## src/rtl/cmp_token_join_pkg.sv

```systemverilog
// Shared definitions for the token-join compare node: compare-select encoding
// and the occupancy-count width helper.
package cmp_token_join_pkg;

  typedef enum logic [2:0] {
    OP_EQ  = 3'd0,
    OP_NE  = 3'd1,
    OP_LTU = 3'd2,
    OP_GEU = 3'd3,
    OP_LTS = 3'd4,
    OP_GES = 3'd5
  } cmp_op_e;

  // Counts must represent 0..DEPTH inclusive.
  function automatic int unsigned cnt_w(input int unsigned depth);
    return $clog2(depth) + 1;
  endfunction

endpackage

```

## src/rtl/cmp_token_join_fifo.sv

```systemverilog
// Per-channel token queue: circular buffer with registered occupancy.
// A push onto a full queue is accepted only when a pop frees a slot at the same edge.
module token_fifo
  import cmp_token_join_pkg::*;
#(
  parameter int unsigned N     = 16,
  parameter int unsigned DEPTH = 4
) (
  input  logic                      clk,
  input  logic                      rst,
  input  logic                      push,
  input  logic                      pop,
  input  logic [N-1:0]              din,
  output logic [N-1:0]              dout,
  output logic [cnt_w(DEPTH)-1:0]   count,
  output logic                      full,
  output logic                      empty,
  output logic                      drop
);

  localparam int unsigned CW = cnt_w(DEPTH);
  localparam int unsigned PW = $clog2(DEPTH);

  logic [N-1:0]  mem_q [DEPTH];
  logic [PW-1:0] wr_ptr_q, wr_ptr_d;
  logic [PW-1:0] rd_ptr_q, rd_ptr_d;
  logic [CW-1:0] count_q, count_d;
  logic          push_ok, pop_ok;

  assign full    = (count_q == CW'(DEPTH));
  assign empty   = (count_q == '0);
  assign pop_ok  = pop && !empty;
  assign push_ok = push && (!full || pop_ok);
  assign drop    = push && !push_ok;
  assign dout    = mem_q[rd_ptr_q];
  assign count   = count_q;

  always_comb begin
    wr_ptr_d = wr_ptr_q;
    rd_ptr_d = rd_ptr_q;
    count_d  = count_q;
    if (push_ok) wr_ptr_d = wr_ptr_q + PW'(1);
    if (pop_ok)  rd_ptr_d = rd_ptr_q + PW'(1);
    case ({push_ok, pop_ok})
      2'b10:   count_d = count_q + CW'(1);
      2'b01:   count_d = count_q - CW'(1);
      default: count_d = count_q;
    endcase
  end

  always_ff @(posedge clk or posedge rst) begin
    if (rst) begin
      wr_ptr_q <= '0;
      rd_ptr_q <= '0;
      count_q  <= '0;
    end else begin
      wr_ptr_q <= wr_ptr_d;
      rd_ptr_q <= rd_ptr_d;
      count_q  <= count_d;
    end
  end

  always_ff @(posedge clk) begin
    if (push_ok) mem_q[wr_ptr_q] <= din;
  end

endmodule

```

## src/rtl/cmp_token_join.sv

```systemverilog
// Dataflow compare node: queues operand tokens per channel, joins the heads
// and emits a one-cycle result token carrying the selected comparison outcome.
module cmp_token_join
  import cmp_token_join_pkg::*;
#(
  parameter int unsigned N     = 16,
  parameter int unsigned DEPTH = 4
) (
  input  logic                   CLK,
  input  logic                   RST,
  input  logic                   EN,
  input  logic [2:0]             OP,
  input  logic                   R_IN1,
  input  logic [N-1:0]           D_IN1,
  input  logic                   R_IN2,
  input  logic [N-1:0]           D_IN2,
  output logic                   R_OUT,
  output logic [N-1:0]           D_OUT,
  output logic                   OVF,
  output logic [$clog2(DEPTH):0] CNT1,
  output logic [$clog2(DEPTH):0] CNT2
);

  logic [N-1:0] head_a, head_b;
  logic         empty_a, empty_b, full_a, full_b, drop_a, drop_b;
  logic         join_fire;
  logic         r_out_q, r_out_d;
  logic [N-1:0] d_out_q, d_out_d;
  logic         ovf_q, ovf_d;
  logic         unused_full;

  function automatic logic cmp_fn(input logic [N-1:0] a, input logic [N-1:0] b,
                                  input logic [2:0] op);
    case (op)
      OP_EQ:   return a == b;
      OP_NE:   return a != b;
      OP_LTU:  return a < b;
      OP_GEU:  return !(a < b);
      OP_LTS:  return $signed(a) < $signed(b);
      OP_GES:  return !($signed(a) < $signed(b));
      default: return 1'b0;
    endcase
  endfunction

  // Pairing uses registered occupancy only, so a fresh token waits one edge.
  assign join_fire   = EN && !empty_a && !empty_b;
  assign unused_full = &{1'b0, full_a, full_b};

  token_fifo #(.N(N), .DEPTH(DEPTH)) u_fifo_a (
    .clk(CLK), .rst(RST), .push(EN && R_IN1), .pop(join_fire), .din(D_IN1),
    .dout(head_a), .count(CNT1), .full(full_a), .empty(empty_a), .drop(drop_a)
  );

  token_fifo #(.N(N), .DEPTH(DEPTH)) u_fifo_b (
    .clk(CLK), .rst(RST), .push(EN && R_IN2), .pop(join_fire), .din(D_IN2),
    .dout(head_b), .count(CNT2), .full(full_b), .empty(empty_b), .drop(drop_b)
  );

  always_comb begin
    r_out_d = join_fire;
    d_out_d = d_out_q;
    ovf_d   = ovf_q | drop_a | drop_b;
    if (join_fire) d_out_d = {{(N-1){1'b0}}, cmp_fn(head_a, head_b, OP)};
  end

  always_ff @(posedge CLK or posedge RST) begin
    if (RST) begin
      r_out_q <= 1'b0;
      d_out_q <= '0;
      ovf_q   <= 1'b0;
    end else begin
      r_out_q <= r_out_d;
      d_out_q <= d_out_d;
      ovf_q   <= ovf_d;
    end
  end

  assign R_OUT = r_out_q;
  assign D_OUT = d_out_q;
  assign OVF   = ovf_q;

endmodule

```

## config.mk

```make
export PLATFORM = ihp-sg13g2
export DESIGN_NAME = cmp_token_join
export DESIGN_NICKNAME = d
export VERILOG_FILES = /design/src/rtl/cmp_token_join_pkg.sv /design/src/rtl/cmp_token_join_fifo.sv /design/src/rtl/cmp_token_join.sv
export SDC_FILE = /design/constraint.sdc
export NUM_CORES = 1
export LEC_CHECK = 0
export ABC_AREA = 1
export BUFFER_PORTS_ARGS = -buffer_cell sg13g2_buf_2
export CORE_ASPECT_RATIO = 1.75
export CORE_MARGIN = 30
export CORE_UTILIZATION = 43
export CTS_CLUSTER_SIZE = 8
export DETAILED_ROUTE_END_ITERATION = 10
export SYNTH_ARGS = -nofsm -noshare
export SYNTH_HDL_FRONTEND = slang
export SYNTH_SLANG_ARGS = --single-unit
```

## constraint.sdc

```tcl
create_clock -name CLK -period 2 [get_ports CLK]
set_clock_uncertainty 0.15 [all_clocks]
set_input_delay 0.3 -clock CLK [delete_from_list [all_inputs] [get_ports CLK]]
set_output_delay 0.3 -clock CLK [all_outputs]
set_load 0.02 [all_outputs]
```

* Word level (Yosys, flattened, before mapping)
Memory sizes are Yosys's and may differ from the RTL's.
Cells that the tools add are included.
W data, S select, Z words.
** Word-level totals
- Flip-flop bits (word level) :: 17
- Bits in writable memories :: 128
- Input bits :: 40
- Output and inout port bits :: 24
- Word-level logic and storage cells :: 68
- Memories :: 2
** Memory list
- u_fifo_a.mem_q :: words 4, width 16, read ports 1, clocked after memory_dff 0, wr ports 1, RTL line cmp_token_join_fifo.sv:24 : logic [N-1:0] mem_q [DEPTH];
- u_fifo_b.mem_q :: words 4, width 16, read ports 1, clocked after memory_dff 0, wr ports 1, RTL line cmp_token_join_fifo.sv:24
** Operators by class
- $add $sub $neg :: 8
- Order comparisons :: 2
- Eq/ne operators :: 13
- Multiplexer cells :: 7
- Bitwise gates (word level) :: 2
- Reductions and logical operators :: 25
** Operator list (number)
- $lt A16 B16 Y1 :: 2
- $eq A16 B16 Y1 :: 1
- $ne A16 B16 Y1 :: 1
- $eq A3 B3 Y1 const B :: 4
- $pmux W3 S2 :: 2
- $logic_and A1 B1 Y1 :: 10
- $logic_not A3 Y1 :: 3
- $add A2 B1 Y2 const B :: 4
- $logic_not A1 Y1 :: 8
- $add A3 B1 Y3 const B :: 2
- $eq A3 B2 Y1 const B :: 2
- $pmux W1 S6 :: 1
- $sub A3 B1 Y3 const B :: 2
- $eq A2 B1 Y1 const B :: 2
- $eq A2 B2 Y1 const B :: 2
- $mux W1 :: 4
- $reduce_bool A2 Y1 :: 2
- $eq A3 B1 Y1 const B :: 1
- $logic_or A1 B1 Y1 :: 2
- $or A1 B1 Y1 :: 2

* Logic depth before layout (Yosys ltp)
Gate-level depths: netlist of run 1.
- Depth after elaboration :: 11
- Mapped depth :: 21
- Gate-level depth less buffers :: 20

* Modules after synthesis
Synthesis of run 1 repeated with hierarchy kept, for this count alone.
** Second synthesis, totals
- Cell total of the unflattened synthesis :: 877
- Area total of the unflattened synthesis :: 13915.2 um2
** Modules (own cells, without submodules)
- token_fifo (u_fifo_a) :: instances 1, cells each 365, area each 6293.5 um2, sequential area each 3478.2 um2
- token_fifo (u_fifo_b) :: instances 1, cells each 364, area each 6226.4 um2, sequential area each 3478.2 um2
- cmp_token_join :: instances 1, cells each 148, area each 1395.2 um2, sequential area each 147.0 um2

* Worst setup path after synthesis of run 1
OpenSTA, ideal clock, no wires.
- Path type :: reg2reg
- Start point :: register u_fifo_b.rd_ptr_q[0]
- End point :: register d_out_q[0], in the netlist D_OUT[0]
- Data arrival time :: 1324 ps
- Path slack :: 405 ps
- Cell stages (with the launch flop) :: 20
- Path buffers :: 2
- Clock period less this slack :: 1595 ps
- Cell sequence :: dfrbpq_1 -> buf_16 -> inv_8 -> buf_8 -> nand2_1 -> nand3_1 -> nand2_2 -> a21oi_2 -> nor2_2 -> nor2b_2 -> nand3_1 -> nor2_1 -> nand2_1 -> nand2_1 -> nand2_1 -> nand2_2 -> nand2_2 -> nand2_1 -> nand3_1 -> a21oi_2
** On the way
- Longest elaborated chain between the ends :: 4
- Elaborated cells on any way between the ends :: 8
- Classes of those cells :: 2 x order compare; 2 x eq/ne; 1 x mux; 2 x reduce/logical; 1 x memory
** Ends and longest elaborated chain
- start, declared :: RTL line cmp_token_join_fifo.sv:26 : logic [PW-1:0] rd_ptr_q, rd_ptr_d;
- start signal, assigned :: RTL line cmp_token_join_fifo.sv:58 : rd_ptr_q <= rd_ptr_d;
- $mem_v2 Z4 W16 *
- $lt A16 B16 Y1 (on tied branches)
- $logic_not A1 Y1 (on tied branches) :: RTL line cmp_token_join.sv:40, cmp_token_join.sv:38
- $pmux W1 S6 * :: RTL line cmp_token_join.sv:34 : case (op)
- end signal, assigned :: RTL line cmp_token_join.sv:73 : d_out_q <= d_out_d;
- end, declared :: RTL line cmp_token_join.sv:28 : logic [N-1:0] d_out_q, d_out_d;
Every way passes the cells marked *; elsewhere a longest branch is shown, timed or not.
A chain may end at the register's enable or synchronous reset.

* Worst setup path in the final report of run 1
Same ends and word-level chain as after synthesis.

==> results of run 1 <==
final cells by class:
class	count	share of cell area, %
sequential	145	42.0
multi-input combinational	625	31.2
clock buffer	49	8.89
timing repair buffer	147	7.99
tie	143	6.13
inverter	94	3.26
clock inverter	15	0.483
metrics by stage:
stage	setup TNS, ns	cell area, µm²	setup WS, ns	power, mW
2_1_floorplan	0	14900	0.405	9.62
3_3_place_gp	0	15100	0.0693	10.3
3_5_place_dp	0	15100	0.0693	10.4
4_1_cts	0	16800	0.0660	13.9
5_1_grt	-0.00232	16900	-0.00232	14.8
6_report	0	16900	0.159	13.9
cell usage in the layout (no fill, tap or decap), types with 3 or more instances in the layout:
cell type             synthesis  routed
sg13g2_buf_2                 18      62
sg13g2_a21oi_2                4       5
sg13g2_inv_8                  3       3
sg13g2_buf_1                 29      68
sg13g2_nor2_1                33      29
sg13g2_nand2b_1               6       6
sg13g2_and2_1                 4       4
sg13g2_a22oi_1                4       4
sg13g2_buf_8                  9      36
sg13g2_nand3_1               49      49
sg13g2_dfrbpq_2               0       3
sg13g2_inv_1                 90     105
sg13g2_tiehi                  1     128
sg13g2_nor2b_1               11      11
sg13g2_nand2_2               15      18
sg13g2_dlygate4sd3_1          0      12
sg13g2_o21ai_1              159     159
sg13g2_tielo                  1      15
sg13g2_nand2_1              282     279
sg13g2_buf_16                 7      16
sg13g2_xnor2_1                9       9
sg13g2_a21oi_1               31      30
sg13g2_dfrbpq_1             145     142
sg13g2_nor2_2                 7      11
sequential cells by signal (all words and copies together) (netlist names):
signal / count
D_OUT: 1
OVF: 1
R_OUT: 1
u_fifo_a.count: 3
u_fifo_a.mem_q: 64
u_fifo_a.rd_ptr_q: 2
u_fifo_a.wr_ptr_q: 2
u_fifo_b.count: 3
u_fifo_b.mem_q: 64
u_fifo_b.rd_ptr_q: 2
u_fifo_b.wr_ptr_q: 2
what timing repair did:
| action | 4_1_cts | 5_1_grt |
|---|---|---|
| resized for setup | 0 | 13 |
| setup buffers | 0 | 4 |
| setup endpoints to repair | 0 | 1 |
| hold endpoints to repair | 19 | 2 |
| hold buffers | 10 | 2 |
metal layers:
layer   GRT usage [%]  share of wire [%]  vias to the layer above
Metal3           8.38                 37                      133
Metal5              0              0.061                        -
Metal1              -                  -                     3494
Metal2           16.8                 59                     2790
Metal4          0.121                3.6                        3
worst paths after layout:
check | startpoint | to | slack [ns] | depth (start not counted)
worst min register to register | u_fifo_b.wr_ptr_q[0] | u_fifo_b.wr_ptr_q[0] | 0.13 | 1
min in group asynchronous | RST | u_fifo_a.count[2] | 0.16 | 2
max in group asynchronous | RST | u_fifo_b.count[1] | 1.28 | 3
worst max-delay path | u_fifo_b.rd_ptr_q[0] | D_OUT[0] | 0.16 | 17
worst max register to register | u_fifo_b.rd_ptr_q[0] | D_OUT[0] | 0.16 | 17
worst min-delay path | D_IN1[8] | u_fifo_a.mem_q[1][8] | 0.02 | 3
cell families after synthesis:
logic type                after synthesis  synth area share [%]
and+or+nand+nor                       413                  23.3
AOI/OAI and AO/OA                     200                  13.4
buffers and inverters                 159                  10.7
DFF                                   145                  51.3
xor gates and xnor gates               11                  1.15
other                                   2                 0.105
muxes                                   1                 0.131
cell usage after synthesis:
cell	instances	area, µm²
sg13g2_xor2_1	2	29.0
sg13g2_tielo	1	7.26
sg13g2_nand2_1	282	2050
sg13g2_buf_4	2	29.0
sg13g2_mux2_1	1	18.1
sg13g2_nor3_1	2	18.1
sg13g2_buf_1	29	210
sg13g2_nor2b_2	1	12.7
sg13g2_inv_8	3	54.4
sg13g2_a22oi_1	4	43.4
sg13g2_nor2_2	7	76.2
sg13g2_inv_2	1	7.26
sg13g2_and2_1	4	36.3
sg13g2_nand2_2	15	163
sg13g2_and2_2	1	10.9
sg13g2_dfrbpq_1	145	7100
sg13g2_o21ai_1	159	1440
sg13g2_nor2b_1	11	99.8
sg13g2_buf_8	9	212
sg13g2_nand2b_1	6	54.4
sg13g2_nor2_1	33	240
sg13g2_buf_2	18	163
sg13g2_a21oi_2	4	58.1
sg13g2_a21o_1	1	12.7
sg13g2_xnor2_1	9	131
sg13g2_nand3_1	49	445
sg13g2_inv_1	90	490
sg13g2_buf_16	7	318
sg13g2_a21oi_1	31	281
sg13g2_a221oi_1	1	14.5
sg13g2_tiehi	1	7.26
sg13g2_nand4_1	2	21.8
worst max-delay path: cells and delay by family, from the launching register on:
family	cells	cell delay (ns)
simple gates	12	1.02
buf+inv	3	0.22
flops	1	0.21
compound gates	2	0.10
where the power goes:
part | switching (mW) | internal [mW]
Combinational | 2.45 | 1.62
Clock | 1.06 | 2.39
Sequential | 0.561 | 5.80
==> impl_metrics.yaml, run 1 <==
clock_tree:
  cts_sinks: 145
  insertion_delay_ns: 0.37
  clkSlewWorstSetupHoldPaths_ns: 0.03
  cts_tree: "done"
  cts_buffers: 49
  cts_root_buf: "sg13g2_buf_8"
  htree_levels: 5
  cts.path.max_buffers: 3
final_layout:
  sequential_cell_area_um2: 7110
  post_route_cells_drive_above_1_share_pct: 13.1
  fin_cells: 1218
  area_of_the_multi_input_gates_um2: 5290
  finalCoreUtilization_pct: 53.3
  fin_nets: 1245
  number_of_filler_instances_in_the_final_layout: 1855
  area.growth.synth_to_final_pct: 22.1
  antenna_cells: 0
floorplan:
  core_region_area_um2: 31700
  horizontal_extent_of_the_die_um: 196
  io-pin-count: 64
  dieArea_um2: 58200
  die-height_um: 297
  initial_utilization_pct: 43.7
  placementRows: 62
  tapcell.inserted: 0
detailed_routing:
  drtIter0Drc: 310
  detail_route.drc_violations: 0
  routed-via-count: 6420
  drt_wl_total_um: 26000
  metal2Wirelength_um: 15400
  wl_metal4_um: 929
  post_drt_via_cell_ratio: 5.27
  metal3WireLength_um: 9730
  drt-wirelength-per-cell_um: 21.4
  postRouteAntennaNets: 0
  detailedRoute.firstPassIterationCount: 4
critical_path:
  crit_top_cell: "sg13g2_nor2_2"
  crit_path_max_incr_delay_ns: 0.21
  worst_ep_required_time_ns: 2.10
  endpoint_kind: "flip-flop"
  worst_setup_path_start_kind: "flip-flop"
  timing.critical_path.fanout_max: 8
  critical_path_class: "reg -> reg"
  data_arrival_time_of_the_worst_path_ns: 1.94
  crit_path_cell_trace: "buf_8, inv_8, buf_2, nand2_1, nand3_1, nand2_2, a21oi_2, nor2_2, nor2b_2, nand3_1, nor2_2, nand4_1, nand3_1, nand2_2, nor2_2, nor2_2, a21oi_2"
  worst_path_max_delay_cell: "sg13g2_dfrbpq_2"
global_route:
  first_global_vias: 6438
  number_of_antenna_violations_at_the_first_check_in_global_routing: 0
  grtUsageTotal_pct: 6.09
  largest_net_degree_at_the_start_of_global_routing: 17
  grt_overflow: 0
  grt_pass1_wl_um: 41000
placement:
  numPlacedInstances: 1138
  final_weighted_congestion_in_routability_driven_placement: 0.492
  detailed_place_hpwl_um: 20100
  buffer_ports.inserted: 48
outcome:
  failed_checks: "max-fanout violations"
  status: "finished, violations left"
timing:
  hold_slack_ns: 0.0204
  final.period_utilization_pct: 92.1
  final-setup-viol-count: 0
  timing.max_slew.rel_slack_pct: 90.3
  hold_viol: 0
  fin_crit_ns: 1.84
  pins_over_their_fanout_limit: 1
  max_slew.worst_pin.slew_ns: 0.242
  timing.fmax_mhz: 543
  final_max_slew_viol_count: 0
synthesis:
  synth_area_um2: 13900
  syn-instance-count: 931
  register_bit_total_from_synthesis: 145
  yosysUniqueCellTypes: 32
  yosysSeqAreaShare_pct: 51.3
  yosysWarningCount: 1
  syn-mean-instance-area_um2: 14.9
pwr:
  ir_drop_worst_case_vdd_v: 0.0113
  power.static_leakage_nw: 1010
  power.density_nw_per_um2: 821
job:
  maxCapViolCount: 0
worst_hold_path:
  hold_class: "in -> reg"
Power figures use the tool's default switching activity.
==> inputs of run 2 (changes only) <==
==> constraint.sdc (replaced) <==
create_clock -name CLK -period 1.8 [get_ports CLK]
set_clock_uncertainty 0.15 [all_clocks]
set_input_delay 0.27 -clock CLK [delete_from_list [all_inputs] [get_ports CLK]]
set_output_delay 0.27 -clock CLK [all_outputs]
set_load 0.02 [all_outputs]
==> run 2 against run 1 <==
Against the previous run:
- critical path depth up 5
- global-route usage up 0.19 points
- sequential share of layout area fell by 2.4 points
- count of clock-buffer cells in the layout unchanged
- register-to-register slack lost 0.20 ns
- the flow finishes with violations (max-fanout violations, negative setup slack)
- critical path type unchanged
- highest routed layer is now Metal4
- final area rose by 6.1%
- total power grew 17%
- via count grew 4.0%
- first-iteration DRC count up 0.65%
==> impl_metrics.yaml, run 2 (synthesis gave the netlist of run 1 again) <==
pwr:
  power.static_leakage_nw: 968
  ir_drop_worst_case_vdd_v: 0.0169
  power.density_nw_per_um2: 906
timing:
  hold_viol: 0
  final_max_slew_viol_count: 0
  tns_ns: -0.0464
  final-setup-viol-count: 1
  timing.max_slew.rel_slack_pct: 90.3
  timing.fmax_mhz: 542
  final.period_utilization_pct: 103
  max_slew.worst_pin.slew_ns: 0.242
  fin_crit_ns: 1.85
  pins_over_their_fanout_limit: 1
  timing.final.ws_setup_ns: -0.0464
  grt_setup_unrepaired: "yes"
detailed_routing:
  drt-wirelength-per-cell_um: 21.2
  metal3WireLength_um: 10000
  drt_wl_total_um: 27100
  postRouteAntennaNets: 0
  metal2Wirelength_um: 16200
  detail_route.drc_violations: 0
  detailedRoute.firstPassIterationCount: 4
  top_signal_layer_used: "Metal4"
  routed-via-count: 6677
  post_drt_via_cell_ratio: 5.24
  drtIter0Drc: 312
  wl_metal4_um: 832
floorplan:
  core_region_area_um2: 31700
  io-pin-count: 64
  tapcell.inserted: 0
  die-height_um: 297
  dieArea_um2: 58200
  initial_utilization_pct: 43.7
  horizontal_extent_of_the_die_um: 196
  placementRows: 62
global_route:
  first_global_vias: 6765
  grt_overflow: 0
  largest_net_degree_at_the_start_of_global_routing: 17
  number_of_antenna_violations_at_the_first_check_in_global_routing: 0
  grt_pass1_wl_um: 42600
  grtUsageTotal_pct: 6.28
job:
  maxCapViolCount: 0
outcome:
  status: "finished, violations left"
  failed_checks: "max-fanout violations, negative setup slack"
placement:
  numPlacedInstances: 1166
  detailed_place_hpwl_um: 20700
  dpl-instance-area_um2: 15400
  buffer_ports.inserted: 48
  final_weighted_congestion_in_routability_driven_placement: 0.493
  post-place-ws_ns: -0.153
final_layout:
  mostFrequentLayoutCells: "sg13g2_nand2_1, sg13g2_o21ai_1, sg13g2_dfrbpq_1"
  top_regs: "u_fifo_a.mem_q: 64 flops, u_fifo_b.mem_q: 64 flops"
  finish.instance_area_um2: 18000
  fin_cells: 1275
  post_route_cells_drive_above_1_share_pct: 16.1
  antenna_cells: 0
  fin_nets: 1302
  area.growth.synth_to_final_pct: 29.6
  final_common_cell: "sg13g2_nand2_1"
critical_path:
  worst_ep_required_time_ns: 1.90
  critPathBufInv: 5
  critical_path_class: "reg -> reg"
  data_arrival_time_of_the_worst_path_ns: 1.94
  timing.critical_path.fanout_max: 8
  crit_path_max_incr_delay_ns: 0.21
  crit_path_cell_trace: "buf_16, inv_16, buf_8, buf_8, buf_1, nand2_1, nand3_1, nand2_2, nand2b_1, nand2_2, nor2_2, nand2_2, nand2_2, nand2_2, nand2_2, a21oi_2, nand2_2, nand3_1, nand2_2, nor2_2, nor2_2, a21oi_2"
  worst_setup_path_start_kind: "flip-flop"
  worst_path_max_delay_cell: "sg13g2_dfrbpq_2"
  cpLargestDelayFamily: "simple AND/OR/NAND/NOR gates"
  crit_top_cell: "sg13g2_nand2_2"
  endpoint_kind: "flip-flop"
clock_tree:
  cts_buffers: 49
  cts.path.max_buffers: 3
  cts_sinks: 145
  insertion_delay_ns: 0.37
  cts_root_buf: "sg13g2_buf_8"
  cts_tree: "done"
  clkSlewWorstSetupHoldPaths_ns: 0.03
  htree_levels: 5
worst_hold_path:
  hold_class: "in -> reg"
-- run 2: cell types whose count changed in the layout (fill, tap and decap cells not counted), sizes merged --
cell | before | now
dlygate4sd3 | 12 | 34
buf | 184 | 219
-- run 2: layout make-up --
class | instances | area, µm²
Fill cell | 1809 | 13800
Sequential cell | 145 | 7110
Multi-Input combinational cell | 625 | 5390
Timing Repair Buffer | 204 | 2260
Clock buffer | 49 | 1500
Tie cell | 143 | 1040
Inverter | 94 | 575
Clock inverter | 15 | 81.6
-- run 2: worst paths after layout --
kind	from	to	slack, ns	cells after the start
hold / removal	D_IN2[13]	u_fifo_b.mem_q[3][13]	0.03	3
setup reg to reg	u_fifo_b.rd_ptr_q[0]	D_OUT[0]	-0.05	22
max in group asynchronous	RST	u_fifo_b.count[0]	1.07	3
hold reg to reg	u_fifo_a.mem_q[0][4]	u_fifo_a.mem_q[0][4]	0.14	2
setup / recovery	u_fifo_b.rd_ptr_q[0]	D_OUT[0]	-0.05	22
min in group asynchronous	RST	u_fifo_a.wr_ptr_q[1]	0.12	2
-- run 2: report_power, final --
| group | internal, mW | switching, mW | total [mW] |
|---|---|---|---|
| logic | 2.34 | 3.09 | 5.44 |
| clock network | 2.66 | 1.15 | 3.81 |
| registers | 6.45 | 0.582 | 7.03 |
-- run 2: per-layer routing --
layer | vias up | GRT usage, %
Metal5 | - | 0
Metal1 | 3611 | -
Metal4 | 0 | 0.0301
Metal3 | 127 | 8.51
Metal2 | 2939 | 17.6
-- run 2: stage by stage --
step / hold slack (ns) / power (mW) / utilization [%]
floorplan: 0.110 / 10.7 / -
global placement: 0.126 / 11.7 / 48.5
detailed placement: 0.132 / 11.9 / 48.6
CTS: 0.00543 / 16.0 / 55.7
global route: 0.00496 / 17.2 / 56.6
finish: 0.0278 / 16.3 / 56.6
-- run 2: what timing repair did --
action	CTS	global route
endpoints found under the setup margin	1	6
gates resized for setup	23	38
endpoints found under the hold margin	113	0
hold buffers	34	0
pin swaps	8	24
setup buffers	4	7
-- run 2: worst reg2reg max path: stages (launching register included) --
cell             delay (ns)
sg13g2_dfrbpq_2        0.21
sg13g2_buf_16          0.10
sg13g2_inv_16          0.04
sg13g2_buf_8           0.07
sg13g2_buf_8           0.07
sg13g2_buf_1           0.06
sg13g2_nand2_1         0.03
sg13g2_nand3_1         0.11
sg13g2_nand2_2         0.06
sg13g2_nand2b_1        0.10
sg13g2_nand2_2         0.07
sg13g2_nor2_2          0.09
sg13g2_nand2_2         0.06
sg13g2_nand2_2         0.04
sg13g2_nand2_2         0.05
sg13g2_nand2_2         0.03
sg13g2_a21oi_2         0.06
sg13g2_nand2_2         0.04
sg13g2_nand3_1         0.10
sg13g2_nand2_2         0.05
sg13g2_nor2_2          0.04
sg13g2_nor2_2          0.05
sg13g2_a21oi_2         0.06
==> inputs of run 3 (changes only) <==
--- a/config.mk
+++ b/config.mk
@@ -6,12 +6,12 @@
 export NUM_CORES = 1
 export LEC_CHECK = 0
 export ABC_AREA = 1
-export BUFFER_PORTS_ARGS = -buffer_cell sg13g2_buf_2
 export CORE_ASPECT_RATIO = 1.75
 export CORE_MARGIN = 30
 export CORE_UTILIZATION = 43
 export CTS_CLUSTER_SIZE = 8
 export DETAILED_ROUTE_END_ITERATION = 10
+export DONT_BUFFER_PORTS = 1
 export SYNTH_ARGS = -nofsm -noshare
 export SYNTH_HDL_FRONTEND = slang
 export SYNTH_SLANG_ARGS = --single-unit
==> run 3 against run 2 <==
Against the previous run:
- critical path type unchanged
- the flow finishes with violations (max-fanout violations)
- via count shrank 3.1%
- routed wire length shrank 1.9%
- total power shrank 1.8%
- first-iteration DRC count grew 6.7%
- largest cell class unchanged
- largest power group unchanged
==> impl_metrics.yaml, run 3 (synthesis gave the netlist of run 1 again) <==
outcome:
  status: "finished, violations left"
  failed_checks: "max-fanout violations"
critical_path:
  endpoint_kind: "flip-flop"
  worst_path_max_delay_cell: "sg13g2_a221oi_1"
  critical_path_class: "reg -> reg"
  crit_path_cell_trace: "buf_8, buf_8, a21oi_1, a22oi_1, buf_1, buf_1, buf_1, buf_1, nor2_1, nor2b_1, a221oi_1, nand2_2, nand3_1, nand3_1, a21oi_2"
  critPathBufInv: 6
  worst_ep_required_time_ns: 1.90
  crit_path_max_incr_delay_ns: 0.19
  crit_end: "D_OUT[0]"
  cpLargestDelayFamily: "compound AO/OA/AOI/OAI gates"
  crit_top_cell: "sg13g2_buf_1"
  worstReg2RegStart: "u_fifo_a.rd_ptr_q[0]"
  worst_setup_path_startpoint: "u_fifo_a.rd_ptr_q[0]"
  worst_setup_path_start_kind: "flip-flop"
  path_depth: 15
  timing.critical_path.fanout_max: 8
  reg2reg_depth: 15
  rr_endpoint: "D_OUT[0]"
  worst-r2r-setup-slack_ns: 0.02
  data_arrival_time_of_the_worst_path_ns: 1.89
clock_tree:
  cts_sinks: 145
  cts_buffers: 49
  clkSlewWorstSetupHoldPaths_ns: 0.03
  htree_levels: 5
  cts_tree: "done"
  cts_root_buf: "sg13g2_buf_8"
  insertion_delay_ns: 0.37
  cts.path.max_buffers: 3
detailed_routing:
  post_drt_via_cell_ratio: 5.28
  drt_wl_total_um: 26600
  drtIter0Drc: 333
  detail_route.drc_violations: 0
  detailedRoute.firstPassIterationCount: 4
  drt-wirelength-per-cell_um: 21.7
  routed-via-count: 6469
  postRouteAntennaNets: 0
final_layout:
  area.growth.synth_to_final_pct: 25.8
  finalCoreUtilization_pct: 55.0
  post_route_cells_drive_above_1_share_pct: 11.5
  top_regs: "u_fifo_a.mem_q: 64 flops, u_fifo_b.mem_q: 64 flops"
  finish.instance_area_um2: 17400
  antenna_cells: 0
  mostFrequentLayoutCells: "sg13g2_nand2_1, sg13g2_o21ai_1, sg13g2_dfrbpq_1"
  final_common_cell: "sg13g2_nand2_1"
  fin_cells: 1225
  fin_nets: 1252
floorplan:
  core_region_area_um2: 31700
  initial_utilization_pct: 43.7
  horizontal_extent_of_the_die_um: 196
  die-height_um: 297
  dieArea_um2: 58200
  placementRows: 62
  io-pin-count: 64
  tapcell.inserted: 0
timing:
  grt_setup_unrepaired: "yes"
  final.period_utilization_pct: 99.1
  final_max_slew_viol_count: 0
  final-setup-viol-count: 0
  tns_ns: 0
  timing.fmax_mhz: 561
  max_slew.worst_pin.slew_ns: 0.287
  timing.max_slew.rel_slack_pct: 88.6
  pins_over_their_fanout_limit: 1
  fin_crit_ns: 1.78
  hold_viol: 0
pwr:
  ir_drop_worst_case_vdd_v: 0.0290
  power.density_nw_per_um2: 916
  power.static_leakage_nw: 999
global_route:
  number_of_antenna_violations_at_the_first_check_in_global_routing: 0
  first_global_vias: 6260
  grt_pass1_wl_um: 40700
  grt_overflow: 0
  grtUsageTotal_pct: 6.12
  largest_net_degree_at_the_start_of_global_routing: 17
placement:
  numPlacedInstances: 1105
  final_weighted_congestion_in_routability_driven_placement: 0.492
  detailed_place_hpwl_um: 20500
  buffer_ports.inserted: 0
  dpl-instance-area_um2: 14800
job:
  maxCapViolCount: 0
worst_hold_path:
  hold_class: "in -> reg"
run 3: changes by cell type in the layout (fill, tap and decap cells not counted), moves of 2 or more:
cell	previous run	this run
sg13g2_buf_8	48	46
sg13g2_dlygate4sd3_1	34	42
sg13g2_a21oi_2	11	6
sg13g2_nand2_2	33	29
sg13g2_a21oi_1	24	29
sg13g2_inv_1	103	105
sg13g2_nand2_1	264	268
sg13g2_buf_2	64	14
sg13g2_buf_1	84	80
run 3: metal layers:
metal	track usage, %	vias to the layer above	routed length (µm)
Metal3	8.38	110	10100
Metal4	0	2	560
Metal5	0	-	7
Metal2	17.1	2852	15900
Metal1	-	3505	-
run 3: power breakdown:
group	switching [mW]	internal, mW
Clock	1.16	2.66
Combinational	2.94	2.20
Sequential	0.581	6.44
run 3: timing repair:
item	CTS	global route
pin swaps	6	25
hold buffers	42	0
gates resized for setup	3	43
setup buffers	3	11
endpoints found under the hold margin	138	0
endpoints found under the setup margin	1	1
run 3: how the worst min path moves through the flow:
| stage | cells after the start | slack [ns] | from | endpoint |
|---|---|---|---|---|
| floorplan | 1 | 0.11 | u_fifo_b.wr_ptr_q[0] | u_fifo_b.wr_ptr_q[0] |
| global placement | 1 | 0.12 | u_fifo_b.wr_ptr_q[0] | u_fifo_b.wr_ptr_q[0] |
| detailed placement | 1 | 0.13 | u_fifo_b.wr_ptr_q[0] | u_fifo_b.wr_ptr_q[0] |
| CTS | 4 | 0.01 | OP[0] | D_OUT[0] |
| global route | 4 | 0.04 | OP[0] | D_OUT[0] |
| finish | 5 | 0.03 | OP[0] | D_OUT[0] |
run 3: worst register-to-register path, stage by stage (launching register included):
cell and delay [ns]:
sg13g2_dfrbpq_1 0.18, sg13g2_buf_8 0.10, sg13g2_buf_8 0.09, sg13g2_a21oi_1 0.09, sg13g2_a22oi_1 0.14, sg13g2_buf_1 0.10
sg13g2_buf_1 0.06, sg13g2_buf_1 0.07, sg13g2_buf_1 0.06, sg13g2_nor2_1 0.06, sg13g2_nor2b_1 0.05, sg13g2_a221oi_1 0.19
sg13g2_nand2_2 0.10, sg13g2_nand3_1 0.05, sg13g2_nand3_1 0.10, sg13g2_a21oi_2 0.08
run 3: area by class of cell:
cell class	instances	area [µm²]
Fill cell	1791	14300
Sequential cell	145	7110
Multi-Input combinational cell	625	5350
Timing Repair Buffer	154	1800
Clock buffer	49	1500
Tie cell	143	1040
Inverter	94	552
Clock inverter	15	81.6
run 3: metrics by stage:
step / worst slack [ns] / hold slack (ns) / total power, mW
finish: 0.0161 / 0.0292 / 16.0
global route: -0.142 / 0.0392 / 16.9
CTS: 0.00254 / 0.0128 / 15.6
detailed placement: -0.0111 / 0.127 / 11.6
global placement: 0.0278 / 0.124 / 11.6
floorplan: 0.205 / 0.110 / 10.7
